### src/rtl/umi_pack_ser.sv
// umi_pack_ser: latches one UMI command and serialises it as OW-bit beats.
// Header beats (cmd, dstaddr, srcaddr) are always sent. Data beats follow only
// when opcode[0] is set. A new command can be taken on the final-beat
// handshake, so packets can run back to back with no idle cycle.
module umi_pack_ser #(
    parameter int AW = 64,
    parameter int DW = 256,
    parameter int OW = 64
) (
    input  logic          clk,
    input  logic          reset,
    input  logic          in_valid,
    output logic          in_ready,
    input  logic [7:0]    opcode_in,
    input  logic [3:0]    size_in,
    input  logic [19:0]   user_in,
    input  logic [AW-1:0] dstaddr_in,
    input  logic [AW-1:0] srcaddr_in,
    input  logic [DW-1:0] data_in,
    output logic          out_valid,
    input  logic          out_ready,
    output logic [OW-1:0] out_data,
    output logic          out_last
);

    localparam int PW = 3*AW + DW;
    localparam int HB = 3*AW/OW;
    localparam int DB = DW/OW;
    localparam int NB = HB + DB;
    localparam int CW = (NB > 1) ? $clog2(NB) : 1;
    localparam logic [CW-1:0] LAST_HDR = CW'(HB-1);
    localparam logic [CW-1:0] LAST_ALL = CW'(NB-1);

    // The beat slicing below assumes whole beats per field and a 32-bit command word.
    if (OW < 32 || AW < 32 || (AW % OW) != 0 || (DW % OW) != 0) begin : g_bad_params
        $error("umi_pack_ser: illegal AW/DW/OW combination");
    end

    typedef enum logic {IDLE, SEND} state_t;

    state_t        state, state_nxt;
    logic [CW-1:0] cnt, cnt_nxt;
    logic          has_data;
    logic [PW-1:0] pkt;
    logic          load;
    logic          advance;
    logic [CW-1:0] last_idx;

    assign last_idx = has_data ? LAST_ALL : LAST_HDR;

    // Control state: FSM, beat counter and data-beat flag of the held packet.
    always_ff @(posedge clk) begin
        if (reset) begin
            state    <= IDLE;
            cnt      <= '0;
            has_data <= 1'b0;
        end else begin
            state <= state_nxt;
            cnt   <= cnt_nxt;
            if (load) has_data <= opcode_in[0];
        end
    end

    // Packet shift register. Beat 0 sits in the low OW bits; each accepted
    // non-final beat shifts the next one down. It is not reset because
    // out_data is forced to zero whenever no beat is valid.
    always_ff @(posedge clk) begin
        if (load) begin
            pkt <= {data_in, srcaddr_in, dstaddr_in, AW'({user_in, size_in, opcode_in})};
        end else if (advance) begin
            pkt <= pkt >> OW;
        end
    end

    // Next state, handshakes and beat sequencing.
    always_comb begin
        state_nxt = state;
        cnt_nxt   = cnt;
        in_ready  = 1'b0;
        out_valid = 1'b0;
        out_last  = 1'b0;
        load      = 1'b0;
        advance   = 1'b0;
        case (state)
            IDLE: begin
                in_ready = 1'b1;
                if (in_valid) begin
                    load      = 1'b1;
                    cnt_nxt   = '0;
                    state_nxt = SEND;
                end
            end
            SEND: begin
                out_valid = 1'b1;
                out_last  = (cnt == last_idx);
                if (out_ready) begin
                    if (out_last) begin
                        // The final handshake frees the slot, so a waiting command is taken here.
                        in_ready = 1'b1;
                        cnt_nxt  = '0;
                        if (in_valid) load = 1'b1;
                        else          state_nxt = IDLE;
                    end else begin
                        advance = 1'b1;
                        cnt_nxt = cnt + CW'(1);
                    end
                end
            end
            default: state_nxt = IDLE;
        endcase
        if (reset) begin
            in_ready = 1'b0;
            load     = 1'b0;
        end
    end

    assign out_data = out_valid ? pkt[OW-1:0] : '0;

endmodule

### config.mk
export PLATFORM = asap7
export DESIGN_NAME = umi_pack_ser
export DESIGN_NICKNAME = d
export VERILOG_FILES = /design/src/rtl/umi_pack_ser.sv
export SDC_FILE = /design/constraint.sdc
export NUM_CORES = 1
export LEC_CHECK = 0
export BUFFER_PORTS_ARGS = -buffer_cell BUFx3_ASAP7_75t_R
export CORE_ASPECT_RATIO = 0.9
export CORE_MARGIN = 1
export CORE_UTILIZATION = 55
export CORNER = TC
export DETAILED_ROUTE_END_ITERATION = 7
export PLACE_DENSITY = 0.85
export SKIP_LAST_GASP = 1
export SLEW_MARGIN = 20
export SYNTH_ARGS = -nofsm -noshare
export SYNTH_HDL_FRONTEND = slang
export SYNTH_SLANG_ARGS = --single-unit
### constraint.sdc
# times in ps, capacitances in fF
create_clock -name clk -period 330 [get_ports clk]
set_clock_uncertainty 20 [all_clocks]
set_input_delay 16.5 -clock clk [delete_from_list [all_inputs] [get_ports clk]]
set_output_delay 16.5 -clock clk [all_outputs]
set_load 10 [all_outputs]
# == After elaboration in Yosys (flattened, before gate mapping) ==
# Cells that the tools add are included.
# Widths: inputs -> output; s select.
# word_totals
memories,0
word_cells,37
output_inout_bits,67
latch_bits,0
ff_bits,453
mem_bits_ro,0
ram_bits,0
# op_classes
bitwise,1
eq_ne,3
shifts,0
n_reduce_logical,2
order_cmp,0
n_mul,0
n_addsub,1
n_div,0
mux,25
# ops
op,count
$mux 448,2
$mux 64,1
$mux 1,14
$mux 3,4
$pmux 1 s2,3
$pmux 3 s2,1
$ne 2x2->1 const B,2
$add 3x1->3 const B,1
$eq 3x3->1,1
$reduce_and 2->1,1
$reduce_bool 2->1,1
$not 1->1,1

# == Longest topological paths before layout ==
# Gate-level depths: netlist of the first run.
# depth
word_depth,7
depth_mapped,7
depth_no_buf,4

# == Least setup slack after synthesis of the first run ==
# No wires, ideal clock.
# synth_path
path_kind,register to register
start,reg cnt[2]
end,reg pkt[294]
t_required_ps,289.9
setup_slack_ps,29.8
path_stages_with_launch,8
arrival_ps,260.1
setup_ps,20.1
cell_sequence,DFFHQNx1 > XNOR2x1 > AND4x1 > OA21x2 > BUFx4f > BUFx4f > BUFx2 > AO222x2
# synth_between
elab_chain_cells,6
word_cells_on_any_way,10
classes_between,eq/ne: 1; mux: 8; reduce/logical: 1
# synth_rtl
item,line_no,text
start: declaration,42,"logic [CW-1:0] cnt, cnt_nxt;"
start signal: assignment,59,cnt <= cnt_nxt;
$eq 3x3->1 *,95,out_last = (cnt == last_idx);
$mux 1,97,if (out_last) begin
$mux 1,96,if (out_ready) begin
$pmux 1 s2,84,case (state)
$mux 1,111,if (reset) begin
$mux 448 / $reduce_bool 2->1 (equally long branches),--,
end signal: assignment,69,"pkt <= {data_in, srcaddr_in, dstaddr_in, AW'({user_in, size_in, opcode_in})};"
end signal: assignment,71,pkt <= pkt >> OW;
end: declaration,44,logic [PW-1:0] pkt;
# Every way passes the cells marked *; elsewhere a longest branch is shown, timed or not.
# A chain may end at the register's enable or synchronous reset.

# == Worst setup path after layout of the first run ==
# layout_path
start,reg state
end,reg pkt[444]
# layout_between
elab_chain_cells,4
word_cells_on_any_way,6
classes_between,mux: 4; bitwise: 1; reduce/logical: 1
# layout_rtl
item,line_no,text
start: declaration,41,"state_t state, state_nxt;"
start signal: assignment,58,state <= state_nxt;
$not 1->1,--,
$pmux 1 s2,84,
$mux 1,111,
$mux 448 / $reduce_bool 2->1 (equally long branches),--,
# Parallel ways exist; a longest one is shown, timed or not.

==> out/results.ini, run 1 <==
[layout]
area_growth_pct=50.6
nNetsFinal=3621
drive_above_1_share=0.674
insertedDiodeCount=0

[clocking]
cts_tree=done
clock-sinks=453
clkTransAtPathRegs_ps=21
numCtsBuffers=23
cts.path.max_buffers=3
root_buffer=BUFx8
clk_latency_ps=95
htreeDepth=1

[power_and_ir_drop]
p_clk_frac=0.247
power.internal_mw=3.35
vdd_drop_max_v=0.00516
switchingPower_mw=1.33
p_comb_frac=0.285
p_seq_frac=0.469
power_mw=4.69
swShare=0.285
p_per_area_nw_per_um2=11800
power_leakage_nw=369

[placed_design]
routabilityCongestion=0.584
place_ws_ps=9.64
dp_hpwl_um=4540
port_buffers=486

[sta]
relSlewSlack=0.0570
rsz0062_at_grt=yes
worstMarginPinSlew_ps=302
hold_violations=340
finalSetupViolations=324
timing.final.crit_share=1.23
clock.fmax_mhz=2460
holdWs_ps=-38.2
timing.final.ws_setup_ps=-75.7
period_needed_ps=406
drv_slew=0

[routing]
wirelength_m2_um=2590
drc=0
wl_m4_um=1670
wl_m3_um=5190
vias_per_cell=8.20
wirelength_um=10200
drt_first_pass_iters=5
wire_per_inst_um=3.03
ant_nets=0
dr.first_iter.drc_count=919
via_count=27623

[global_route]
top_usage_layer=M2
grt_usage=0.153
m3_usage=0.317
grt_pass1_wl_um=11200
grt_pass1_vias=20991
grtUsagem2=0.330
grt_use_m4=0.0479
gr-total-overflow=0
grt_max_degree=97

[worst_setup_path]
required_ps=397
crit_type=reg -> reg
worstPathMaxFanout=96
slowest_delay_ps=84
worstPathCellList=BUFx6f, BUFx3, AO31x2, BUFx10, OA21x2, AO21x1
crit_slowest_cell=DFFHQNx3
r2r_setup_slack_ps=-76
crit_arrival_ps=473
crit_path_end_kind=flop
setup.worst_path.start_class=flop

[floorplan]
ios=487
core.rowCount=76
core_area_sq_um=472
start_util=0.557
dieArea_sq_um=569
die-width_um=25.0
die_height_um=22.7

[synth]
ys_ff_latch=453
syn_nets=2178
yosysMostFrequentCell=DFFHQNx1
ys_seq_area_frac=0.503
synthTopCellsByArea=DFFHQNx1, AO222x2, INVx1, OA211x2, BUFx2
netlist_instances=1758
avgSynthCellArea_sq_um=0.149
synth_xor_area_frac=0.00189
synth_largest_area_cell=DFFHQNx1
synth.distinct_cells=29
synth_ff_type=DFFHQNx1
yosys-top-cells-count=DFFHQNx1, INVx1, AO222x2
yosys_warnings=1
synthAdderAreaFrac=0
syn_area_sq_um=263
synth_comb_area_leader=compound AO/OA/AOI/OAI gates
synth_simple_gate_area_frac=0.0267
synthArstFlopShare=0
synth_top_area_frac=0.503
synth_compound_area_frac=0.344

[outcome]
violations=negative hold slack, negative setup slack
outcome=complete, but fails checks

[hold_path]
hold_class=in -> reg

[run]
drv_cap=0

## worst paths after layout
| kind | startpoint | to | depth (start not counted) |
|---|---|---|---|
| worst max-delay path | state$_SDFF_PP0_ | pkt[444]$_DFFE_PP_ | 6 |
| worst min register to register | pkt[337]$_DFFE_PP_ | pkt[273]$_DFFE_PP_ | 2 |
| worst min-delay path | data_in[185] | pkt[377]$_DFFE_PP_ | 4 |
| worst max register to register | state$_SDFF_PP0_ | pkt[444]$_DFFE_PP_ | 6 |
## registers in the layout (all words and copies together), names as in the netlist
name and cells:
pkt 448, state 1, cnt 3, has_data 1
## repair_timing
item | in CTS | in global routing
hold endpoints to repair | 421 | 421
setup buffers | 6 | 11
endpoints found under the setup margin | 80 | 446
gates cloned | 3 | 10
gates resized for setup | 17 | 104
pin swaps | 0 | 7
hold buffers | 465 | 563
## cell usage in the layout (no fill, tap or decap), types with 2 or more instances in the layout
cell / Yosys / layout
BUFx2: 124 / 1030
BUFx3: 45 / 484
DFFHQNx1: 453 / 452
INVx1: 423 / 423
AO222x2: 352 / 352
OA211x2: 97 / 97
OA21x2: 67 / 67
AO21x1: 66 / 65
NOR2x1: 65 / 63
BUFx6f: 5 / 43
OAI21x1: 32 / 32
BUFx16f: 0 / 24
BUFx12f: 0 / 20
BUFx4f: 4 / 10
BUFx10: 0 / 6
INVx3: 0 / 6
BUFx8: 0 / 5
AND2x2: 4 / 4
BUFx24: 0 / 4
OR4x1: 3 / 3
NAND2x1: 2 / 2
AND3x1: 2 / 2
AO31x2: 2 / 2
NOR2x2: 0 / 2
AO21x2: 1 / 2
## power by group through the flow
stage                     clock (mW)  combinational [mW]  sequential, mW
final                           1.16                1.33            2.20
after global routing            1.18                1.36            2.20
after CTS                       1.13                1.10            2.18
after detailed placement           0               0.987            2.23
after global placement             0               0.973            2.23
after floorplan                    0               0.779            2.22
## critical path: cells and delay by family (launching register included)
kind / cells / cell delay (ps)
DFF: 1 / 84
buffers and inverters: 3 / 87
AOI/OAI and AO/OA: 3 / 116
## metrics by stage
| step | utilization | TNS (ps) | cells | area [sq um] | hold slack (ps) |
|---|---|---|---|---|---|
| 4_1_cts | 0.737 | -479 | 2783 | 348 | -71.2 |
| 2_1_floorplan | - | 0 | 1758 | 263 | -7.81 |
| 3_3_place_gp | 0.641 | 0 | 2270 | 303 | 14.8 |
| 5_1_grt | 0.838 | -4902 | 3367 | 396 | -42.2 |
| 6_report | 0.838 | -4348 | 3367 | 396 | -38.2 |
| 3_5_place_dp | 0.641 | 0 | 2270 | 303 | 14.9 |
## cells by family (layout without fill, tap and decap cells)
logic type / after synthesis / in the layout
DFF: 453 / 453
and+or+nand+nor: 79 / 80
buffers and inverters: 602 / 2058
AOI/OAI and AO/OA: 621 / 621
xor gates and xnor gates: 3 / 3
## routing by layer
metal  share of wire  vias up
M4              0.16      652
M5             0.071        8
M6           0.00039        4
M3              0.51     3729
M7           0.00098        -
M1                 -     9360
M2              0.25    13870
## area by class of cell
type                    count  area, sq um
repair buffers           1595          133
flip-flops and latches    453          132
multi-input cells         704         98.3
fillers                  1260         76.3
inverters                 424         18.6
clock buffers              32         8.94
well taps                 152         4.43
clock inverters             7        0.539
No activity file was read; power rests on OpenSTA's default activity.
==> inputs of run 2 (changes only) <==
==> constraint.sdc (replaced) <==
# times in ps, capacitances in fF
create_clock -name clk -period 480 [get_ports clk]
set_clock_uncertainty 20 [all_clocks]
set_input_delay 24 -clock clk [delete_from_list [all_inputs] [get_ports clk]]
set_output_delay 24 -clock clk [all_outputs]
set_load 10 [all_outputs]
==> out/results.ini, run 2 (synthesized netlist as in run 1, its figures left out) <==
[sta]
timing.final.crit_share=0.857  ; -0.372
drv_slew=0  ; unchanged
clock.fmax_mhz=2430  ; -1.4%
relSlewSlack=0.375  ; +0.318
worstMarginPinSlew_ps=200  ; -102 ps
finalSetupTns_ps=0  ; +4348 ps
period_needed_ps=411  ; +5.61 ps
finalSetupViolations=0  ; -100%
rsz0062_at_grt=no
holdWs_ps=-64.8  ; -26.6 ps
hold_violations=419  ; +23%

[clocking]
clkTransAtPathRegs_ps=25  ; +4 ps
postCtsSetupBuffers=0  ; -6
numCtsBuffers=23  ; unchanged
clock-sinks=453  ; unchanged
root_buffer=BUFx8
htreeDepth=1  ; unchanged
ctsResizeCount=0  ; -17
clk_latency_ps=92  ; -4 ps
hold_buffers=462  ; -0.65%
cts_tree=done
cts.path.max_buffers=3  ; unchanged

[worst_setup_path]
setup.worst_path.start_class=flop
crit_slowest_cell=BUFx3
required_ps=539  ; +142 ps
worstRegToRegCells=6  ; unchanged
crit_type=reg -> reg
worstPathCellList=INVx1, AO31x2, AO22x2, BUFx3, AO222x2, BUFx2
slowest_delay_ps=77  ; -7 ps
crit_arrival_ps=471  ; -2 ps
crit_path_end_kind=flop
worstPathMaxFanout=53  ; -45%

[global_route]
gr-total-overflow=0  ; unchanged
grt_pass1_vias=20475  ; -2.5%
grt_pass1_wl_um=10900  ; -3.0%
grt_usage=0.148  ; -0.00453
grt_max_degree=97  ; unchanged

[routing]
wire_per_inst_um=2.88  ; -4.8%
drc=0  ; unchanged
vias_per_cell=8.11  ; -1.1%
via_count=26911  ; -2.6%
drt_first_pass_iters=5  ; unchanged
dr.first_iter.drc_count=893  ; -2.8%
wirelength_um=9560  ; -6.2%
ant_nets=0  ; unchanged

[placed_design]
port_buffers=486  ; unchanged
dp_hpwl_um=4510  ; -0.49%
place_area_sq_um=300  ; -0.91%
routabilityCongestion=0.588  ; +0.58%

[power_and_ir_drop]
vdd_drop_max_v=0.00409  ; -21%
p_per_area_nw_per_um2=8470  ; -28%
power_leakage_nw=349  ; -5.5%

[layout]
largestRegisters=pkt (448), cnt (3)
insertedDiodeCount=0  ; unchanged
largest_register_ffs=448  ; unchanged
top_register=pkt
nNetsFinal=3569  ; -1.4%
layout_common_cells=BUFx2, BUFx3, DFFHQNx1
drive_above_1_share=0.669  ; -0.00578
area_growth_pct=45.9
fillers=1322  ; +4.9%
mostFrequentLayoutCell=BUFx2
finish.instance_area_sq_um=383  ; -3.1%

[floorplan]
core.rowCount=76  ; unchanged
start_util=0.557  ; unchanged
die_height_um=22.7  ; unchanged
core_area_sq_um=472  ; unchanged
ios=487  ; unchanged
die-width_um=25.0  ; unchanged
dieArea_sq_um=569  ; unchanged

[outcome]
violations=negative hold slack
outcome=complete, but fails checks

[hold_path]
holdPathStages=2  ; -2
hold_class=in -> reg

[run]
drv_cap=0  ; unchanged

==> run 2: cell types whose count changed in the layout (fill, tap and decap cells not counted), sizes merged <==
cell,change
BUF,-44
INV,-5
AND2,-1
==> run 2: worst paths after layout <==
path / endpoint / slack [ps] / from
max: pkt[368]$_DFFE_PP_ / 69 / cnt[1]$_SDFFE_PP0P_
min: pkt[231]$_DFFE_PP_ / -65 / data_in[39]
max reg2reg: pkt[368]$_DFFE_PP_ / 69 / cnt[1]$_SDFFE_PP0P_
min reg2reg: pkt[41]$_SDFFE_PP0P_ / 48 / pkt[105]$_DFFE_PP_
==> run 2: cell type report <==
class / count / area (sq um) / area share
Timing Repair Buffer: 1544 / 121 / 0.316
Tap cell: 152 / 4.43 / 0.0116
Sequential cell: 453 / 132 / 0.345
Clock buffer: 39 / 8.85 / 0.0231
Multi-Input combinational cell: 703 / 98.0 / 0.256
Inverter: 424 / 18.6 / 0.0484
Clock inverter: 2 / 0.146 / 0.000380
==> run 2: critical path, delay by kind of cell, from the launching register on <==
kind,cells,cell delay (ps)
flops,1,71
buf+inv,3,130
compound gates,3,148
==> run 2: power by group <==
part           internal [mW]  switching (mW)
Clock                  0.377           0.386
Sequential              1.42          0.0859
Combinational          0.530           0.446
==> run 2: layer usage <==
layer / track usage / vias to the layer above / wire [um]
M1: - / 9256 / -
M2: 0.328 / 13563 / 2460
M3: 0.300 / 3468 / 4830
M4: 0.0486 / 604 / 1580
M5: 0.0513 / 12 / 662
M6: 0 / 8 / 3
M7: 0.000598 / - / 18
==> run 2: through the flow <==
stage / std cells / setup slack, ps / power, mW / utilization
global placement: 2258 / 105 / 2.19 / 0.635
detailed placement: 2258 / 99.3 / 2.21 / 0.635
finish: 3317 / 68.7 / 3.25 / 0.812
CTS: 2761 / 83.9 / 3.02 / 0.726
global route: 3317 / 58.1 / 3.29 / 0.812
floorplan: 1758 / 180 / 2.06 / -
==> inputs of run 3 (changes only) <==
--- a/config.mk
+++ b/config.mk
@@ -8,10 +8,10 @@
 export BUFFER_PORTS_ARGS = -buffer_cell BUFx3_ASAP7_75t_R
 export CORE_ASPECT_RATIO = 0.9
 export CORE_MARGIN = 1
-export CORE_UTILIZATION = 55
+export CORE_UTILIZATION = 49
 export CORNER = TC
 export DETAILED_ROUTE_END_ITERATION = 7
-export PLACE_DENSITY = 0.85
+export PLACE_DENSITY = 0.81
 export SKIP_LAST_GASP = 1
 export SLEW_MARGIN = 20
 export SYNTH_ARGS = -nofsm -noshare
==> constraint.sdc (replaced) <==
# times in ps, capacitances in fF
create_clock -name clk -period 378 [get_ports clk]
set_clock_uncertainty 20 [all_clocks]
set_input_delay 18.9 -clock clk [delete_from_list [all_inputs] [get_ports clk]]
set_output_delay 18.9 -clock clk [all_outputs]
set_load 10 [all_outputs]
==> out/results.ini, run 3 (synthesized netlist as in run 1, its figures left out) <==
[outcome]
outcome=complete, but fails checks
violations=negative hold slack, negative setup slack

[floorplan]
start_util=0.493  ; -0.0633
die-width_um=26.4  ; +5.5%
ios=487  ; unchanged
core_area_sq_um=533  ; +13%
die_height_um=24.0  ; +5.4%
core.rowCount=81  ; +6.6%
dieArea_sq_um=633  ; +11%

[power_and_ir_drop]
power_mw=4.16  ; +28%
p_per_area_nw_per_um2=10800  ; +27%
vdd_drop_max_v=0.00507  ; +24%
power_leakage_nw=353  ; +0.99%

[hold_path]
holdPathStages=3  ; +1
hold_class=in -> reg
min_to=pkt[391]$_DFFE_PP_
hp-start=data_in[199]

[layout]
finish.instance_area_sq_um=386  ; +0.75%
insertedDiodeCount=0  ; unchanged
layout_common_cells=BUFx2, BUFx3, DFFHQNx1
regArea_sq_um=132  ; unchanged
largestRegisters=pkt (448), cnt (3)
multi_input_area_sq_um=98.0  ; unchanged
top_register=pkt
largest_register_ffs=448  ; unchanged
fin_util=0.725  ; -0.0870
mostFrequentLayoutCell=BUFx2
fillers=1800  ; +36%
area_growth_pct=47.0
nNetsFinal=3583  ; +0.39%
drive_above_1_share=0.670  ; +0.00146

[sta]
finalSetupTns_ps=-949  ; -949 ps
timing.final.ws_setup_ps=-63.6  ; -132 ps
clock.fmax_mhz=2260
finalSetupViolations=23  ; +23
holdWs_ps=-49.4  ; +15.4 ps
timing.final.crit_share=1.17
drv_slew=0  ; unchanged
hold_violations=417  ; -0.48%
period_needed_ps=442
worstMarginPinSlew_ps=316  ; +116 ps
relSlewSlack=0.0118  ; -0.363

[clocking]
numCtsBuffers=24  ; +4.3%
cts_tree=done
htreeDepth=1  ; unchanged
clk_latency_ps=95  ; +3 ps
clock-sinks=453  ; unchanged
clkTransAtPathRegs_ps=19  ; -6 ps
root_buffer=BUFx8
cts.path.max_buffers=3  ; unchanged

[worst_setup_path]
required_ps=339  ; -200 ps
worstPathMaxFanout=80  ; +51%
r2r_setup_slack_ps=-8  ; -77 ps
worstRegToRegCells=6  ; unchanged
crit_slowest_cell=DFFHQNx3
crit_type=reg -> out
r2r_end=pkt[394]$_DFFE_PP_
crit_arrival_ps=403  ; -68 ps
cp_num_buf_inv=2  ; -1
slowest_delay_ps=77  ; about the same
setup.worst_path.start_class=flop
crit_family=buffers and inverters
worstPathCellList=BUFx10, NOR2x1, BUFx3
reg2reg_from=cnt[1]$_SDFFE_PP0P_
cp.depth=3  ; -3
crit_path_end_kind=output pin

[placed_design]
place_area_sq_um=302  ; +0.54%
routabilityCongestion=0.582  ; -1.0%
port_buffers=486  ; unchanged
dp_hpwl_um=4640  ; +2.7%

[global_route]
grt_pass1_vias=20522  ; +0.23%
grt_max_degree=97  ; unchanged
gr-total-overflow=0  ; unchanged
grt_pass1_wl_um=11000  ; +1.3%
grt_usage=0.133  ; -0.0152

[routing]
drc=0  ; unchanged
drt_first_pass_iters=5  ; unchanged
wire_per_inst_um=2.73  ; -5.1%
wirelength_um=9140  ; -4.4%
via_count=26094  ; -3.0%
vias_per_cell=7.81  ; -3.7%
ant_nets=0  ; unchanged
dr.first_iter.drc_count=744  ; -17%

[run]
drv_cap=0  ; unchanged

-- run 3: cell types whose count changed in the layout (fill, tap and decap cells not counted), sizes merged --
cell / change
CKINVDC: +1
BUF: +11
INV: +2
-- run 3: cell type report --
class	instances	share of cell area
inverter	424	0.0480
clock buffer	37	0.0242
multi-input combinational	703	0.254
timing repair buffer	1557	0.318
clock inverter	5	0.00196
sequential	453	0.342
tap	162	0.0122
-- run 3: what timing repair did --
action / CTS / global route
setup endpoints to repair: 30 / 25
hold buffers: 465 / 558
gates resized for setup: 4 / 2
endpoints found under the hold margin: 430 / 421
setup buffers: 0 / 0
-- run 3: tightest hold or removal path, delay by kind of cell --
family | cells | cell delay (ps)
AO/OA/AOI/OAI | 2 | 35
buffers and inverters | 1 | 12
-- run 3: report_power, final --
part | internal, mW | leakage, nW | switching [mW]
Combinational | 0.666 | 234 | 0.547
Clock | 0.523 | 15.1 | 0.512
Sequential | 1.81 | 103 | 0.103
Total | 3.00 | 353 | 1.16
-- run 3: per-stage QoR --
stage               setup slack, ps  hold slack, ps  instances
floorplan                      77.8           -5.41       1758
global placement               50.0            16.6       2276
detailed placement             43.3            16.5       2276
CTS                            1.65           -72.5       2783
global route                  -58.6           -53.3       3341
finish                        -63.6           -49.4       3341
-- run 3: worst max path at each step --
stage / start / end
2_1_floorplan: cnt[2]$_SDFFE_PP0P_ / pkt[294]$_DFFE_PP_
3_3_place_gp: cnt[0]$_SDFFE_PP0P_ / pkt[30]$_DFFE_PP_
3_5_place_dp: cnt[0]$_SDFFE_PP0P_ / pkt[167]$_DFFE_PP_
4_1_cts: state$_SDFF_PP0_ / out_data[23]
5_1_grt: state$_SDFF_PP0_ / out_data[4]
6_report: state$_SDFF_PP0_ / out_data[7]
-- run 3: layer usage --
metal | track usage | routed length, um
M7 | 0 | 0
M6 | 0 | 0
M5 | 0.0577 | 624
M4 | 0.0429 | 1330
M3 | 0.264 | 4660
M2 | 0.291 | 2510
